## src/rtl/dp5_fire_sequencer.sv

```systemverilog
`default_nettype none
// ============================================================================
// dp5_fire_sequencer : round-robin Petri-net fire sequencer for 5 dining
// philosophers. Optional macro DP5_MULTI_FIRE_EN fires a conflict-free set.
// Revision: 1.0
// ============================================================================
module dp5_fire_sequencer #(
    parameter int STARVE_LIMIT = 15,
    parameter int CNT_W        = 8
) (
    input  logic       clk,
    input  logic       reset,
    input  logic [9:0] req,
    output logic       t0,
    output logic       t1,
    output logic       t2,
    output logic       t3,
    output logic       t4,
    output logic       t5,
    output logic       t6,
    output logic       t7,
    output logic       t8,
    output logic       t9,
    output logic [4:0] think,
    output logic [4:0] eat,
    output logic [4:0] fork_free,
    output logic [9:0] enabled,
    output logic [4:0] starve,
    output logic       illegal
);
    logic [4:0]       r_think;
    logic [4:0]       r_eat;
    logic [4:0]       r_fork;
    logic [9:0]       r_t;
    logic [3:0]       r_ptr;
    logic [4:0]       r_starve;
    logic             r_illegal;
    logic [CNT_W-1:0] r_cnt [5];

    logic [9:0]       w_en;
    logic [9:0]       w_cand;
    logic [9:0]       w_grant;
    logic             w_any;
    logic [3:0]       w_last;
    logic [3:0]       w_ptr_next;
    logic [4:0]       w_think_next;
    logic [4:0]       w_eat_next;
    logic [4:0]       w_fork_next;
    logic [CNT_W-1:0] w_cnt_next [5];
    logic [4:0]       w_starve_next;

    // Even transitions are takes, odd transitions are releases.
    always_comb begin
        w_en = '0;
        for (int i = 0; i < 5; i++) begin
            w_en[2*i]   = r_think[i] & r_fork[i] & r_fork[(i+1)%5];
            w_en[2*i+1] = r_eat[i];
        end
    end

    assign w_cand = req & w_en;

    always_comb begin
        int idx;
        int p;
        int rr;
`ifdef DP5_MULTI_FIRE_EN
        logic [4:0] think_av;
        logic [4:0] eat_av;
        logic [4:0] fork_av;
        think_av = r_think;
        eat_av   = r_eat;
        fork_av  = r_fork;
`endif
        w_grant = '0;
        w_any   = 1'b0;
        w_last  = r_ptr;
        for (int off = 0; off < 10; off++) begin
            idx = (int'(r_ptr) + off) % 10;
            p   = idx / 2;
            rr  = (p + 1) % 5;
`ifdef DP5_MULTI_FIRE_EN
            // Tokens consumed by an earlier grant in this scan block later ones.
            if (w_cand[idx]) begin
                if (idx % 2 == 0) begin
                    if (think_av[p] && fork_av[p] && fork_av[rr]) begin
                        w_grant[idx] = 1'b1;
                        think_av[p]  = 1'b0;
                        fork_av[p]   = 1'b0;
                        fork_av[rr]  = 1'b0;
                        w_any        = 1'b1;
                        w_last       = 4'(idx);
                    end
                end else if (eat_av[p]) begin
                    w_grant[idx] = 1'b1;
                    eat_av[p]    = 1'b0;
                    w_any        = 1'b1;
                    w_last       = 4'(idx);
                end
            end
`else
            if (w_cand[idx] && !w_any) begin
                w_grant[idx] = 1'b1;
                w_any        = 1'b1;
                w_last       = 4'(idx);
            end
`endif
        end
    end

    assign w_ptr_next = !w_any ? r_ptr : ((w_last == 4'd9) ? 4'd0 : w_last + 4'd1);

    always_comb begin
        w_think_next = r_think;
        w_eat_next   = r_eat;
        w_fork_next  = r_fork;
        for (int i = 0; i < 5; i++) begin
            if (w_grant[2*i+1]) begin
                w_eat_next[i]         = 1'b0;
                w_think_next[i]       = 1'b1;
                w_fork_next[i]        = 1'b1;
                w_fork_next[(i+1)%5]  = 1'b1;
            end
            if (w_grant[2*i]) begin
                w_think_next[i]       = 1'b0;
                w_eat_next[i]         = 1'b1;
                w_fork_next[i]        = 1'b0;
                w_fork_next[(i+1)%5]  = 1'b0;
            end
        end
    end

    always_comb begin
        for (int i = 0; i < 5; i++) begin
            if (!req[2*i] || w_grant[2*i])
                w_cnt_next[i] = '0;
            else if (r_cnt[i] == '1)
                w_cnt_next[i] = r_cnt[i];
            else
                w_cnt_next[i] = r_cnt[i] + 1'b1;
            w_starve_next[i] = (w_cnt_next[i] >= CNT_W'(STARVE_LIMIT));
        end
    end

    always_ff @(posedge clk) begin
        if (reset) begin
            r_think   <= 5'h1F;
            r_eat     <= 5'h00;
            r_fork    <= 5'h1F;
            r_t       <= '0;
            r_ptr     <= '0;
            r_starve  <= '0;
            r_illegal <= 1'b0;
            for (int i = 0; i < 5; i++) r_cnt[i] <= '0;
        end else begin
            r_think   <= w_think_next;
            r_eat     <= w_eat_next;
            r_fork    <= w_fork_next;
            r_t       <= w_grant;
            r_ptr     <= w_ptr_next;
            r_starve  <= w_starve_next;
            r_illegal <= r_illegal | (|(req & ~w_en));
            for (int i = 0; i < 5; i++) r_cnt[i] <= w_cnt_next[i];
        end
    end

    assign {t9, t8, t7, t6, t5, t4, t3, t2, t1, t0} = r_t;
    assign think     = r_think;
    assign eat       = r_eat;
    assign fork_free = r_fork;
    assign enabled   = w_en;
    assign starve    = r_starve;
    assign illegal   = r_illegal;

    a_think_xor_eat: assert property (@(posedge clk) disable iff (reset)
        (r_think ^ r_eat) == 5'h1F);
    a_no_adjacent_eat: assert property (@(posedge clk) disable iff (reset)
        (r_eat & {r_eat[0], r_eat[4:1]}) == 5'h00);
`ifdef DP5_MULTI_FIRE_EN
    logic [4:0] w_take;
    assign w_take = {r_t[8], r_t[6], r_t[4], r_t[2], r_t[0]};
    a_no_shared_fork: assert property (@(posedge clk) disable iff (reset)
        (w_take & {w_take[0], w_take[4:1]}) == 5'h00);
`else
    a_onehot_fire: assert property (@(posedge clk) disable iff (reset)
        $onehot0(r_t));
`endif

endmodule
`default_nettype wire

```

## config.mk

```make
export PLATFORM = asap7
export DESIGN_NAME = dp5_fire_sequencer
export DESIGN_NICKNAME = d
export VERILOG_FILES = /design/src/rtl/dp5_fire_sequencer.sv
export SDC_FILE = /design/constraint.sdc
export NUM_CORES = 1
export LEC_CHECK = 0
export ABC_AREA = 1
export BUFFER_PORTS_ARGS = -buffer_cell BUFx4_ASAP7_75t_R
export CAP_MARGIN = 30
export CORE_MARGIN = 2
export CORE_UTILIZATION = 54
export CORNER = BC
export CTS_CLUSTER_SIZE = 24
export DETAILED_ROUTE_END_ITERATION = 10
export PLACE_DENSITY = 0.78
export SYNTH_ARGS = -nofsm -noshare
export SYNTH_HDL_FRONTEND = slang
export SYNTH_SLANG_ARGS = --single-unit
```

## constraint.sdc

```tcl
# times in ps, capacitances in fF
create_clock -name clk -period 770 [get_ports clk]
set_input_delay 77 -clock clk [delete_from_list [all_inputs] [get_ports clk]]
set_output_delay 77 -clock clk [all_outputs]
set_load 0.5 [all_outputs]
```

## asap7_excerpts/config.mk

```make
# Excerpt of asap7/config.mk
# The design's config.mk overrides what is set with ?=.
export DONT_USE_CELLS          = *x1p*_ASAP7* *xp*_ASAP7*
export DONT_USE_CELLS          += SDF* ICG*
export PLACE_DENSITY ?= 0.60
export MIN_ROUTING_LAYER       ?= M2
export MIN_CLK_ROUTING_LAYER   ?= M4
export MAX_ROUTING_LAYER       ?= M7
```

## asap7_excerpts/tech.lef

```lef
# Excerpt of asap7/lef/asap7_tech_1x_201209.lef
LAYER M2
  TYPE ROUTING ;
  DIRECTION HORIZONTAL ;
  WIDTH 0.018 ;
  PITCH 0.045 0.036 ;
END M2
LAYER M3
  TYPE ROUTING ;
  DIRECTION VERTICAL ;
  PITCH 0.036 ;
  WIDTH 0.018 ;
END M3
LAYER M4
  TYPE ROUTING ;
  DIRECTION HORIZONTAL ;
  PITCH 0.048 ;
  WIDTH 0.024 ;
END M4
LAYER M5
  TYPE ROUTING ;
  DIRECTION VERTICAL ;
  PITCH 0.048 ;
  WIDTH 0.024 ;
END M5
LAYER M6
  TYPE ROUTING ;
  DIRECTION HORIZONTAL ;
  PITCH 0.064 ;
  WIDTH 0.032 ;
END M6
LAYER M7
  TYPE ROUTING ;
  DIRECTION VERTICAL ;
  PITCH 0.064 ;
  WIDTH 0.032 ;
  TYPE ROUTING ;
  DIRECTION VERTICAL ;
END M7
# Excerpt of asap7/lef/asap7sc7p5t_28_R_1x_220121a.lef
SITE asap7sc7p5t
  CLASS CORE ;
  SIZE 0.054 BY 0.270 ;
END asap7sc7p5t
```

## asap7_excerpts/setRC.tcl

```tcl
# Excerpt of asap7/setRC.tcl
# kohm/um and fF/um, for estimates until the routed wires are extracted.
set_layer_rc -layer M2 -resistance 4.62311E-02 -capacitance 1.84542E-01
set_layer_rc -layer M3 -resistance 3.63251E-02 -capacitance 1.53955E-01
set_layer_rc -layer M4 -resistance 2.03083E-02 -capacitance 1.89434E-01
set_layer_rc -layer M5 -resistance 1.93005E-02 -capacitance 1.71593E-01
set_layer_rc -layer M6 -resistance 1.18619E-02 -capacitance 1.76146E-01
set_layer_rc -layer M7 -resistance 1.25311E-02 -capacitance 1.47030E-01
set_wire_rc -signal -resistance 3.23151E-02 -capacitance 1.73323E-01
set_wire_rc -clock -resistance 5.13971E-02 -capacitance 1.44549E-01
```

## asap7_excerpts/cells.lib

```liberty
/* Excerpt of the cell library that the flow read, with its values unchanged. Cells: for some kinds
   of gate, the type with the most instances after synthesis of the first run. It also covers part
   of the worst setup path after layout of the first run. Some of that path's arcs have their delay
   table, with only the index points near the path's slews and loads. Of an arc's conditions, only
   those that set its delay on the path are kept. Units and nominal conditions, the same in each
   file, are given once. Other cells, attributes and tables are omitted. */
/* asap7/lib/NLDM/asap7sc7p5t_AO_RVT_FF_nldm_211120.lib.gz */
library (asap7sc7p5t_AO_RVT_FF_nldm_211120) {
  delay_model : table_lookup;
  capacitive_load_unit (1,ff);
  leakage_power_unit : "1pW";
  time_unit : "1ps";
  voltage_unit : "1V";
  nom_temperature : 0;
  nom_voltage : 0.77;
  operating_conditions (PVT_0P77V_0C) {
    process : 1;
    temperature : 0;
    voltage : 0.77;
  }
  cell (AOI21x1_ASAP7_75t_R) {
    area : 0.11664;
    leakage_power () {
      value : 80.7926;
    }
    pin (Y) {
      direction : output;
      function : "(!A1 * !B) + (!A2 * !B)";
    }
    pin (A1) {
      direction : input;
      capacitance : 1.23979;
    }
    pin (A2) {
      direction : input;
      capacitance : 1.08977;
    }
    pin (B) {
      direction : input;
      capacitance : 1.24162;
    }
  }
}
/* asap7/lib/NLDM/asap7sc7p5t_INVBUF_RVT_FF_nldm_220122.lib.gz */
library (asap7sc7p5t_INVBUF_RVT_FF_nldm_211120) {
  lu_table_template (delay_template_7x7_x1) {
    variable_1 : input_net_transition;
    variable_2 : total_output_net_capacitance;
  }
  cell (INVx1_ASAP7_75t_R) {
    area : 0.04374;
    leakage_power () {
      value : 32.6162;
    }
    pin (Y) {
      direction : output;
      function : "!A";
      timing () {
        related_pin : "A";
        timing_sense : negative_unate;
        timing_type : combinational;
        cell_rise (delay_template_7x7_x1) {
          index_1 ("10, 20, 40, 80");
          index_2 ("0.72, 1.44, 2.88, 5.76");
          values ( \
            "6.61307, 8.77241, 12.5882, 20.1878", \
            "8.68634, 11.5546, 16.0743, 23.6779", \
            "11.5826, 15.3862, 21.4407, 30.6086", \
            "15.5679, 20.7902, 28.861, 41.2033" \
          );
        }
      }
    }
    pin (A) {
      direction : input;
      capacitance : 0.683716;
    }
  }
  cell (INVx2_ASAP7_75t_R) {
    area : 0.05832;
    pin (Y) {
      direction : output;
      function : "!A";
      timing () {
        related_pin : "A";
        timing_sense : negative_unate;
        timing_type : combinational;
        cell_rise (delay_template_7x7_x1) {
          index_1 ("20, 40");
          index_2 ("2.88, 5.76, 11.52");
          values ( \
            "11.2629, 15.8389, 23.4689", \
            "14.9511, 21.1601, 30.3434" \
          );
        }
      }
    }
    pin (A) {
      direction : input;
      capacitance : 1.32045;
    }
  }
}
/* asap7/lib/NLDM/asap7sc7p5t_OA_RVT_FF_nldm_211120.lib.gz */
library (asap7sc7p5t_OA_RVT_FF_nldm_211120) {
  lu_table_template (delay_template_7x7_x1) {
    variable_1 : input_net_transition;
    variable_2 : total_output_net_capacitance;
  }
  cell (OAI21x1_ASAP7_75t_R) {
    area : 0.11664;
    pin (Y) {
      direction : output;
      function : "(!A1 * !A2) + (!B)";
      timing () {
        related_pin : "B";
        timing_sense : negative_unate;
        timing_type : combinational;
        when : "(!A1 * A2)";
        cell_fall (delay_template_7x7_x1) {
          index_1 ("5, 10, 20, 40");
          index_2 ("2.88, 5.76, 11.52");
          values ( \
            "10.8912, 16.7177, 28.2227", \
            "12.2977, 18.1639, 29.6751", \
            "15.2334, 21.1872, 32.652", \
            "19.3571, 26.8192, 38.8282" \
          );
        }
      }
    }
    pin (A1) {
      direction : input;
      capacitance : 1.23921;
    }
    pin (A2) {
      direction : input;
      capacitance : 1.07892;
    }
    pin (B) {
      direction : input;
      capacitance : 1.37889;
    }
  }
}
/* asap7/lib/NLDM/asap7sc7p5t_SIMPLE_RVT_FF_nldm_211120.lib.gz */
library (asap7sc7p5t_SIMPLE_RVT_FF_nldm_250407) {
  lu_table_template (delay_template_7x7) {
    variable_1 : input_net_transition;
    variable_2 : total_output_net_capacitance;
  }
  cell (AND2x2_ASAP7_75t_R) {
    area : 0.08748;
    pin (Y) {
      direction : output;
      function : "(A * B)";
      timing () {
        related_pin : "B";
        timing_sense : positive_unate;
        timing_type : combinational;
        cell_fall (delay_template_7x7) {
          index_1 ("10, 20");
          index_2 ("1.44, 2.88");
          values ( \
            "15.5715, 17.8149", \
            "18.7696, 20.9977" \
          );
        }
      }
    }
    pin (A) {
      direction : input;
      capacitance : 0.565527;
    }
    pin (B) {
      direction : input;
      capacitance : 0.577011;
    }
  }
  cell (NAND2x1_ASAP7_75t_R) {
    area : 0.08748;
    cell_leakage_power : 73.0228;
    leakage_power () {
      value : 73.0228;
    }
    pin (Y) {
      direction : output;
      function : "(!A) + (!B)";
    }
    pin (A) {
      direction : input;
      capacitance : 1.07898;
    }
    pin (B) {
      direction : input;
      capacitance : 1.08055;
    }
  }
  cell (NAND3x2_ASAP7_75t_R) {
    area : 0.2916;
    pin (Y) {
      direction : output;
      function : "(!A) + (!B) + (!C)";
      timing () {
        related_pin : "A";
        timing_sense : negative_unate;
        timing_type : combinational;
        cell_rise (delay_template_7x7) {
          index_1 ("10, 20, 40, 80");
          index_2 ("2.88, 5.76, 11.52, 23.04");
          values ( \
            "11.1313, 15.2641, 23.216, 38.7518", \
            "14.1875, 18.5609, 26.5269, 42.152", \
            "18.5901, 24.2868, 33.3329, 49.006", \
            "25.1216, 32.5925, 44.3889, 62.7977" \
          );
        }
      }
    }
    pin (A) {
      direction : input;
      capacitance : 2.8911;
    }
    pin (B) {
      direction : input;
      capacitance : 2.82094;
    }
    pin (C) {
      direction : input;
      capacitance : 2.6173;
    }
  }
  cell (NOR2x1_ASAP7_75t_R) {
    area : 0.08748;
    cell_leakage_power : 45.8729;
    leakage_power () {
      value : 45.8729;
    }
    pin (Y) {
      direction : output;
      function : "(!A * !B)";
    }
    pin (A) {
      direction : input;
      capacitance : 1.08944;
    }
    pin (B) {
      direction : input;
      capacitance : 1.10419;
    }
  }
  cell (NOR3x2_ASAP7_75t_R) {
    area : 0.2916;
    pin (Y) {
      direction : output;
      function : "(!A * !B * !C)";
      timing () {
        related_pin : "A";
        timing_sense : negative_unate;
        timing_type : combinational;
        cell_fall (delay_template_7x7) {
          index_1 ("20, 40");
          index_2 ("1.44, 2.88, 5.76, 11.52");
          values ( \
            "10.2493, 12.7746, 16.8942, 23.8987", \
            "12.8707, 16.1355, 21.4776, 29.9639" \
          );
        }
      }
    }
    pin (A) {
      direction : input;
      capacitance : 2.90047;
    }
    pin (B) {
      direction : input;
      capacitance : 2.83544;
    }
    pin (C) {
      direction : input;
      capacitance : 2.63188;
    }
  }
}
/* asap7/lib/NLDM/asap7sc7p5t_SEQ_RVT_FF_nldm_220123.lib */
library (asap7sc7p5t_SEQ_RVT_FF_nldm_220123) {
  lu_table_template (delay_template_7x7) {
    variable_1 : input_net_transition;
    variable_2 : total_output_net_capacitance;
  }
  cell (DFFHQNx1_ASAP7_75t_R) {
    area : 0.2916;
    leakage_power () {
      value : 150.698;
    }
    pin (QN) {
      direction : output;
      function : "IQN";
      timing () {
        related_pin : "CLK";
        timing_sense : non_unate;
        timing_type : rising_edge;
        cell_rise (delay_template_7x7) {
          index_1 ("10, 20");
          index_2 ("11.52, 23.04, 46.08");
          values ( \
            "69.1807, 99.5755, 159.863", \
            "71.7458, 102.15, 162.447" \
          );
        }
      }
    }
    pin (CLK) {
      direction : input;
      capacitance : 0.52201;
    }
    pin (D) {
      direction : input;
      capacitance : 0.62135;
    }
    ff (IQN,IQNN) {
      clocked_on : "CLK";
      next_state : "!D";
    }
  }
}
```

# Use of the excerpt's cells after synthesis of the first run
# synth_cell_usage
cell_type	n	total_area_um2
INVx1	146	6.386
NOR2x1	128	11.197
NAND2x1	115	10.060
DFFHQNx1	75	21.870
AOI21x1	59	6.882
AND2x2	51	4.461
OAI21x1	49	5.715
INVx2	13	0.758
NAND3x2	5	1.458
NOR3x2	3	0.875
types not in the excerpt (36)	293	32.980
all cells	937	102.643

# Worst setup path after layout of the first run, arc by arc
# Loads are pin plus wire capacitance. Wire resistance can move a delay away from a plain table lookup.
# layout_launch
path_kind	register -> register
launch_clock_arrival_ps	47.7
# layout_path_arcs
cell_type	pins	edges	wire_delay_in_ps	input_slew_ps	output_load_fF	arc_delay_ps	t_out_ps
DFFHQNx1	CLK -> QN	rise -> rise	0.0	18.0	18.18	87.4	135.1
NOR2x1	A -> Y	rise -> fall	3.4	119.2	3.28	34.4	172.9
INVx1	A -> Y	fall -> rise	0.3	41.6	2.30	19.2	192.4
NOR2x1	B -> Y	rise -> fall	0.1	24.0	13.92	40.1	232.6
NOR2x2	B -> Y	fall -> rise	0.9	80.8	5.75	27.1	260.6
INVx1	A -> Y	rise -> fall	0.4	36.1	2.16	15.0	276.0
AND2x2	B -> Y	fall -> fall	0.3	19.5	2.23	19.8	296.0
INVx1	A -> Y	fall -> rise	0.2	10.5	1.43	8.8	305.0
OAI21x1	B -> Y	rise -> fall	0.1	11.4	5.32	17.6	322.7
NAND3x2	B -> Y	fall -> rise	0.3	29.0	5.28	22.5	345.5
NOR3x2	A -> Y	rise -> fall	0.3	32.2	5.71	19.4	365.2
NAND3x2	A -> Y	fall -> rise	0.5	29.9	5.80	21.2	386.8
NOR2x2	B -> Y	rise -> fall	0.7	33.4	2.19	12.1	399.6
NAND3x1	A -> Y	fall -> rise	0.2	17.6	14.60	48.1	447.8
NOR2x1	B -> Y	rise -> fall	1.6	100.1	2.90	27.7	477.1
AND2x2	A -> Y	fall -> fall	0.3	34.8	1.47	23.7	501.2
NOR3x1	B -> Y	fall -> rise	0.1	8.1	4.35	18.3	519.6
NAND2x2	B -> Y	rise -> fall	0.7	32.6	5.62	15.8	536.1
INVx2	A -> Y	fall -> rise	0.5	21.7	6.36	16.8	553.3
OA211x2	B -> Y	rise -> rise	0.6	23.8	0.86	22.6	576.5
# layout_path_end
arrival_time_ps	576.6
required_time_ps	810.0
slack_ps	233.5

==> flow_summary_export.csv, run 1 <==
group,metric,value,unit
floorplanning,die_h,17.8,um
cts,cts_setup_buffers,0,
synthesis,synth_comb_area_leader,"simple AND/OR/NAND/NOR gates",
critical_path,r2r-end,"r_cnt[0][23]",
drt,drt-initial-drc-count,203,
critical_path,critPathLaunchType,"flop",
drt,avgViaCountPerCell,7.22,
finish,final_cell_area,110,um^2
synthesis,syn_inst,937,
global_route,grt_max_degree,34,
finish,most-common-layout-cells,"146 x INVx1, 128 x NOR2x1, 115 x NAND2x1",
placed_design,port_buffers,52,
critical_path,rrSetupSlack,233,ps
timing,hold_viol,0,
placed_design,placed_area,108,um^2
drt,dr.pass1.iters,4,
timing,fmax,1860,MHz
global_route,grt_pass1_wl,3520,um
critical_path,rr_startpoint,"r_ptr[2]",
finish,utilization,59.6,%
global_route,grt_pass1_vias,6916,
finish,num_antenna_cells,0,
critical_path,reg2regPathDepth,19,
critical_path,worst_setup_path_end_kind,"flop",
drt,vias,7769,
timing,period_share,69.7,%
critical_path,arrival,577,ps
cts,clock_latency,49,ps
synthesis,syn_area,103,um^2
cts,root_buffer,"BUFx4",
cts,clkTransAtPathRegs,18,ps
worst_hold_path,min_from,"think[4]",
synthesis,syn_nets,949,
worst_hold_path,holdPathStages,1,
finish,mostFrequentLayoutCell,"INVx1",
cts,h-tree-depth,3,
run_status,outcome,"complete, no violations",
floorplanning,core_area,185,um^2
timing,slew_viol_final,0,
cts,ctsResizeCount,0,
synthesis,yosys.area_share.adder,0,%
drt,postRouteAntennaNets,0,
synthesis,synth_compound_area_share,24.8,%
timing,worstMarginPinSlew,201,ps
finish,layout.nets,984,
drt,wl_per_cell,2.07,um
cts,cts_buffers,9,
run,max_cap_violations,0,
synthesis,avgSynthCellArea,0.110,um^2
timing,setup_viol,0,
finish,area_growth,7.51,%
critical_path,required,810,ps
timing,fin_crit,537,ps
global_route,grt_usage,8.45,%
cts,cts_sinks,75,
floorplanning,start_util,55.4,%
floorplanning,fp.dieW,17.8,um
synthesis,yosys.cell_types.count,46,
critical_path,worstSetupPathType,"flop to flop",
timing,relSlewSlack,37.3,%
floorplanning,num_rows,50,
floorplanning,die_area,316,um^2
timing,rsz0062_at_grt,"no",
cts,max-clock-path-buffers,2,
synthesis,ys_seq_area_share,21.3,%
timing,setup-tns-final,0,ps
worst_hold_path,hold_path.class,"flop to flop",
worst_hold_path,holdPathEnd,"think[4]",
timing,whs,37.0,ps
synthesis,synth-xor-area-share,2.37,%
drt,routed_wirelength,2230,um
floorplanning,ios,53,
critical_path,path_max_fanout,13,
cts,ctsHoldBuffers,0,
finish,drive_gt1_share,23.5,%
synthesis,synth_simple_gate_area_share,41.4,%
global_route,grt_overflow,0,
synthesis,yosys_warnings,2,
synthesis,synth.ff_latch_count,75,
placed_design,gp_congestion,0.606,
drt,remaining_drc_errors,0,
placed_design,dp_hpwl,1810,um
timing,skew,3.24,ps
cts,cts_tree,"built",
-- synth_stat cells (all sizes together) --
master  number  share of area [%]
AND2        52                4.5
AND3        53                4.6
AND4         6               0.61
AND5         1               0.11
AO21        54                4.6
AO22         1               0.13
AO221        2               0.28
AO32         1               0.11
AOI21       59                6.7
AOI211       4               0.68
AOI22        8                1.1
AOI221       5               0.99
BUF         29                2.7
DFFHQN      75                 21
INV        165                7.4
NAND2      125                 11
NAND3       18                3.5
NOR2       139                 12
NOR3        15                2.7
OA21        33                3.3
OA211        9                1.0
OA22         1               0.14
OAI21       49                5.6
OAI22        1               0.14
OR2          3               0.26
OR3          2               0.17
OR4          9               0.89
OR5          3               0.34
XNOR2        1               0.16
XOR2        14                2.2
-- worst max-delay path by stage --
stage / to / startpoint / slack, ps / cells past startpoint
floorplan: fork_free[1] / r_ptr[2] / 361 / 22
global placement: r_cnt[0][23] / r_ptr[2] / 245 / 19
detailed placement: r_cnt[0][23] / r_ptr[2] / 238 / 19
CTS: starve[2] / r_ptr[2] / 240 / 20
global route: starve[2] / r_ptr[2] / 216 / 20
finish: r_cnt[0][23] / r_ptr[2] / 233 / 19
-- cell families (layout without fill, tap and decap cells) --
kind of cell           count (synthesis)  in the layout
buffers and inverters                194            233
AND/OR/NAND/NOR                      426            426
flip-flops                            75             75
XOR/XNOR                              15             15
AO/OA/AOI/OAI                        227            227
-- sequential cells by signal, indices dropped and copies added, names as in the netlist --
| register | flops |
|---|---|
| r_t | 10 |
| illegal | 1 |
| r_cnt | 40 |
| fork_free | 5 |
| starve | 5 |
| r_ptr | 4 |
| eat | 5 |
| think | 5 |
-- per-layer routing --
layer	vias up	share of wire, %	global-route usage, %	wire (um)
M1	3077	-	-	-
M2	4108	37	19.6	834
M6	0	0	0	0
M7	-	0	0	0
M3	522	49	17.0	1090
M5	0	2.2	1.48	50
M4	62	12	2.88	260
-- per-stage QoR --
step | std cells | worst slack [ps]
4_1_cts | 1076 | 240
6_report | 1076 | 233
2_1_floorplan | 937 | 361
3_3_place_gp | 1061 | 245
3_5_place_dp | 1061 | 238
5_1_grt | 1076 | 216
-- worst max-delay path, cell delays in order (launching register included) --
cell and delay [ps]:
DFFHQNx1 87, NOR2x1 34, INVx1 19, NOR2x1 40, NOR2x2 27, INVx1 15, AND2x2 20, INVx1 9
OAI21x1 18, NAND3x2 23, NOR3x2 19, NAND3x2 21, NOR2x2 12, NAND3x1 48, NOR2x1 28, AND2x2 24
NOR3x1 18, NAND2x2 16, INVx2 17, OA211x2 23
-- area by class of cell --
| cell class | count | area, um^2 |
|---|---|---|
| Fill cell | 1008 | 74.8 |
| Inverter | 165 | 7.63 |
| Multi-Input combinational cell | 668 | 70.4 |
| Timing Repair Buffer | 53 | 5.39 |
| Sequential cell | 75 | 21.9 |
| Clock buffer | 12 | 1.66 |
| Tap cell | 100 | 2.92 |
| Clock inverter | 3 | 0.525 |
Power of run 1 is left out: the tool's default activity adds up to more than one toggle a clock period on the data nets, which glitch-free logic cannot reach.
==> inputs of run 2 (changes only) <==
--- a/config.mk
+++ b/config.mk
@@ -13,7 +13,7 @@
 export CORNER = BC
 export CTS_CLUSTER_SIZE = 24
 export DETAILED_ROUTE_END_ITERATION = 10
-export PLACE_DENSITY = 0.78
+export PLACE_DENSITY = 0.81
 export SYNTH_ARGS = -nofsm -noshare
 export SYNTH_HDL_FRONTEND = slang
 export SYNTH_SLANG_ARGS = --single-unit
==> constraint.sdc (replaced) <==
# times in ps, capacitances in fF
create_clock -name clk -period 475 [get_ports clk]
set_input_delay 47.5 -clock clk [delete_from_list [all_inputs] [get_ports clk]]
set_output_delay 47.5 -clock clk [all_outputs]
set_load 0.5 [all_outputs]
==> run 2 against run 1 <==
  * Register-to-register slack got worse by 220 ps
  * Wire length rose by 1.3%
  * First-iteration DRC count fell by 29%
  * Non-clock buffer count rose by 17
  * Via count rose by 1.2%
  * Maximum frequency rose by 17%
  * Design area rose by 2.1%
  * Clock-buffer cell count fell by 1
  * Largest cell class unchanged
==> flow_summary_export.csv, run 2 (synthesis gave the netlist of run 1 again) <==
group,metric,value,unit
run_status,outcome,"complete, no violations",
cts,max-clock-path-buffers,2,
finish,largest_reg_flops,40,
global_route,grt_usage,8.62,%
drt,postRouteAntennaNets,0,
cts,cts_tree,"built",
global_route,grt_pass1_wl,3580,um
finish,utilization,60.8,%
drt,dr.pass1.iters,4,
run,max_cap_violations,0,
timing,setup-tns-final,0,ps
timing,slew_viol_final,0,
floorplanning,fp.dieW,17.8,um
power_and_ir_drop,power.leakage,75.8,nW
cts,cts_buffers,9,
drt,wl_per_cell,2.07,um
drt,routed_wirelength,2260,um
placed_design,port_buffers,52,
drt,wl_m4,262,um
finish,mostFrequentLayoutCell,"INVx1",
floorplanning,num_rows,50,
critical_path,path_max_fanout,8,
critical_path,worst_setup_path_end_kind,"flop",
worst_hold_path,hold_path.class,"input port to flop",
critical_path,critPathLaunchType,"flop",
cts,cts_sinks,75,
timing,fin_crit,457,ps
timing,whs,25.8,ps
power_and_ir_drop,vdd_drop_max,0.00554,V
finish,reg.largest.list,"r_cnt (40), r_t (10)",
critical_path,worstSetupPathType,"flop to flop",
finish,area_growth,9.76,%
drt,avgViaCountPerCell,7.18,
placed_design,gp_congestion,0.618,
cts,h-tree-depth,3,
cts,ctsHoldBuffers,0,
finish,layout.nets,1001,
floorplanning,die_area,316,um^2
drt,m2_length,821,um
timing,skew,5.21,ps
global_route,grt_overflow,0,
timing,rsz0062_at_grt,"no",
power_and_ir_drop,cellPowerDensity,25000,nW/um^2
cts,cts_setup_buffers,0,
finish,most-common-layout-cells,"146 x INVx1, 128 x NOR2x1, 115 x NAND2x1",
floorplanning,ios,53,
finish,top_register,"r_cnt",
drt,remaining_drc_errors,0,
timing,worstMarginPinSlew,189,ps
timing,setup_viol,0,
floorplanning,core_area,185,um^2
global_route,grt_max_degree,34,
drt,vias,7859,
critical_path,required,522,ps
cts,clock_latency,51,ps
drt,wl_m3,1120,um
timing,hold_viol,0,
finish,drive_gt1_share,25.3,%
cts,clkTransAtPathRegs,22,ps
timing,fmax,2190,MHz
finish,num_antenna_cells,0,
placed_design,dp_hpwl,1880,um
timing,period_share,96.1,%
floorplanning,start_util,55.4,%
global_route,grt_pass1_vias,7082,
timing,relSlewSlack,40.9,%
critical_path,rrSetupSlack,18,ps
drt,drt-initial-drc-count,144,
floorplanning,die_h,17.8,um
critical_path,arrival,504,ps
cts,root_buffer,"BUFx4",
## run 2: cell count changes in the layout (fill, tap and decap cells not counted), sizes merged
cell and change:
INV +1, CKINVDC +1, BUF +16
## run 2: report_power, final
part           switching, mW  internal, mW  leakage (nW)  total, mW
clock network          0.103         0.111          2.05      0.214
logic                   1.41         0.837          61.7       2.25
registers             0.0396         0.317          12.1      0.356
total                   1.56          1.26          75.8       2.82
## run 2: worst max-delay path: stages (launching register included)
cell and delay (ps):
DFFHQNx2 60, INVx3 20, NOR2x1 17, NAND2x1 33, AND2x2 29, INVx1 12, AO21x1 17, OA21x2 17
AOI21x1 15, INVx1 23, NOR3x2 20, NAND3x2 15, NOR2x1 30, BUFx3 27, NAND2x1 9, NAND2x1 13
NOR3x1 20, NAND2x2 20, INVx2 16, OA211x2 29
## run 2: worst paths after layout
check        startpoint      endpoint  cells past startpoint
max            r_ptr[2]  r_cnt[0][20]                     19
min              req[4]  r_cnt[0][22]                      3
max reg2reg    r_ptr[2]  r_cnt[0][20]                     19
min reg2reg    think[4]      think[4]                      1
## run 2: layout make-up
| cell class | count | area [um^2] |
|---|---|---|
| tap | 100 | 2.92 |
| clock buffer | 11 | 1.79 |
| timing repair buffer | 70 | 6.94 |
| multi-input combinational | 668 | 70.5 |
| sequential | 75 | 21.9 |
| inverter | 165 | 7.63 |
| clock inverter | 5 | 0.977 |
| fill | 991 | 72.5 |
## run 2: what timing repair did
item                                    CTS  global route
endpoints found under the setup margin    0            23
hold endpoints to repair                  0             0
resized for setup                         0             4
## run 2: per-layer routing
metal  part of all wire (%)  global-route usage [%]  up-vias
M1                        -                       -     3110
M2                       36                    18.9     4173
M3                       49                    17.9      507
M4                       12                    3.00       69
M5                      2.6                    1.91        0
M6                        0                       0        0
M7                        0                       0        -
## run 2: metrics by stage
step | cell area, um^2 | power [mW] | std cells | setup WS [ps]
2_1_floorplan | 103 | 2.31 | 937 | 65.6
6_report | 113 | 2.82 | 1094 | 18.4
3_3_place_gp | 110 | 2.58 | 1078 | 19.1
5_1_grt | 113 | 2.92 | 1094 | 6.87
3_5_place_dp | 110 | 2.59 | 1078 | 10.1
4_1_cts | 112 | 2.80 | 1094 | 7.47
Note: power is estimated with default switching activity, not from simulation.
==> inputs of run 3 (changes only) <==
--- a/config.mk
+++ b/config.mk
@@ -9,11 +9,11 @@
 export BUFFER_PORTS_ARGS = -buffer_cell BUFx4_ASAP7_75t_R
 export CAP_MARGIN = 30
 export CORE_MARGIN = 2
-export CORE_UTILIZATION = 54
+export CORE_UTILIZATION = 50
 export CORNER = BC
 export CTS_CLUSTER_SIZE = 24
 export DETAILED_ROUTE_END_ITERATION = 10
-export PLACE_DENSITY = 0.81
+export PLACE_DENSITY = 0.76
 export SYNTH_ARGS = -nofsm -noshare
 export SYNTH_HDL_FRONTEND = slang
 export SYNTH_SLANG_ARGS = --single-unit
==> run 3 against run 2 <==
  * Global-route usage decreased by 0.59 points
  * Worst hold slack improved by 1.1 ps
  * Setup slack got worse by 13 ps
  * Wire length increased by 0.71%
  * Utilization decreased by 4.2 points
  * Cell count increased by 0.55%
  * Maximum frequency decreased by 2.9%
  * Clock skew decreased by 1.1 ps
  * Non-clock buffer count increased by 2
==> flow_summary_export.csv, run 3 (synthesis gave the netlist of run 1 again) <==
group,metric,value,unit
global_route,grt_usage,8.03,%
drt,postRouteAntennaNets,0,
worst_hold_path,holdPathEnd,"r_cnt[0][22]",
finish,area_growth,10.5,%
drt,wl_per_cell,2.07,um
run_status,outcome,"complete, no violations",
critical_path,cp_slowest_cell,"DFFHQNx2",
cts,clock_latency,50,ps
floorplanning,start_util,51.3,%
timing,worstMarginPinSlew,184,ps
finish,num_antenna_cells,0,
global_route,grt_pass1_vias,7053,
floorplanning,die_h,18.3,um
global_route,grt_max_degree,34,
critical_path,arrival,508,ps
timing,fin_crit,470,ps
drt,drt-initial-drc-count,145,
timing,fmax,2130,MHz
critical_path,required,513,ps
worst_hold_path,hold_path.class,"input port to flop",
critical_path,critPathMaxStageDelay,55,ps
cts,max-clock-path-buffers,2,
finish,largest_reg_flops,40,
finish,drive_gt1_share,25.3,%
placed_design,port_buffers,52,
finish,most-common-layout-cells,"146 x INVx1, 128 x NOR2x1, 115 x NAND2x1",
critical_path,reg2regPathDepth,21,
placed_design,gp_congestion,0.639,
finish,reg.largest.list,"r_cnt (40), r_t (10)",
floorplanning,core_area,200,um^2
drt,avgViaCountPerCell,7.20,
critical_path,path_max_fanout,25,
floorplanning,die_area,336,um^2
floorplanning,ios,53,
timing,setup_viol,0,
placed_design,placedCellCount,1077,
finish,final_cells,1100,
critical_path,worst_setup_path_end_kind,"flop",
critical_path,critPathLaunchType,"flop",
floorplanning,fp.dieW,18.3,um
global_route,grt_overflow,0,
critical_path,worstSetupPathType,"flop to flop",
critical_path,rrSetupSlack,5,ps
worst_hold_path,holdPathStages,3,
critical_path,rr_startpoint,"r_ptr[0]",
cts,h-tree-depth,3,
placed_design,dp_hpwl,1870,um
timing,slew_viol_final,0,
timing,skew,4.15,ps
timing,whs,26.9,ps
drt,routed_wirelength,2280,um
drt,remaining_drc_errors,0,
finish,mostFrequentLayoutCell,"INVx1",
run,max_cap_violations,0,
floorplanning,num_rows,52,
cts,clkTransAtPathRegs,23,ps
drt,vias,7915,
global_route,grt_pass1_wl,3560,um
worst_hold_path,min_from,"req[4]",
cts,cts_tree,"built",
cts,cts_buffers,9,
cts,cts_sinks,75,
finish,layout.nets,1003,
timing,hold_viol,0,
timing,setup-tns-final,0,ps
timing,relSlewSlack,42.5,%
finish,top_register,"r_cnt",
critical_path,crit_chain,"BUFx3 > BUFx3 > OR3x1 > NAND2x1 > AND2x2 > OA21x2 > AOI21x1 > INVx1 > NOR3x2 > NAND3x2 > NOR2x2 > NAND3x1 > BUFx3 > INVx5 > NAND2x1 > NAND3x2 > NOR2x2 > INVx2 > AOI21x1 > NOR2x1 > AOI21x1",
drt,dr.pass1.iters,4,
critical_path,r2r-end,"starve[1]",
timing,period_share,99.0,%
cts,root_buffer,"BUFx4",
==> run 3: changes by cell type in the layout (fill, tap and decap cells not counted), sizes merged <==
cell and change:
BUF +3, INV -2, CKINVDC +1
==> run 3: cell type report <==
type / count / area [um^2]
clock buffers: 12 / 2.23
clock inverters: 4 / 1.14
fillers: 1074 / 86.7
inverters: 165 / 7.63
multi-input cells: 668 / 70.4
flip-flops and latches: 75 / 21.9
well taps: 104 / 3.03
repair buffers: 72 / 7.12
==> run 3: stage by stage <==
| step | area, um^2 | setup WS [ps] | util (%) |
|---|---|---|---|
| 6_report | 113 | 4.87 | 56.7 |
| 5_1_grt | 113 | -1.62 | 56.7 |
| 4_1_cts | 113 | 6.85 | 56.3 |
| 3_5_place_dp | 109 | 10.1 | 54.6 |
| 3_3_place_gp | 109 | 18.9 | 54.6 |
| 2_1_floorplan | 103 | 65.6 | - |
==> run 3: how the worst max path moves through the flow <==
stage	startpoint	end
floorplan	r_ptr[2]	fork_free[1]
global placement	r_ptr[3]	r_cnt[0][20]
detailed placement	r_ptr[0]	fork_free[1]
CTS	r_ptr[0]	starve[1]
global route	r_ptr[0]	starve[1]
finish	r_ptr[0]	starve[1]
==> run 3: repair_timing <==
item / 4_1_cts / 5_1_grt
setup buffers: 0 / 7
hold endpoints to repair: 0 / 0
hold buffers: 0 / 0
gates resized for setup: 0 / 3
endpoints found under the setup margin: 0 / 42
==> run 3: per-layer routing <==
metal	routed length [um]	up-vias	global-route usage (%)	share of wire, %
M1	-	3116	-	-
M2	842	4265	18.0	37
M3	1110	479	16.4	49
M4	267	55	2.67	12
M5	57	0	1.83	2.5
M6	0	0	0	0
M7	0	-	0	0
==> run 3: critical path: cells and delay by family, from the launching register on <==
kind            cells  cell delay [ps]
flops               1               55
buf+inv             6              119
compound gates      4               48
simple gates       11              206
Power of run 3 is left out for the same reason.
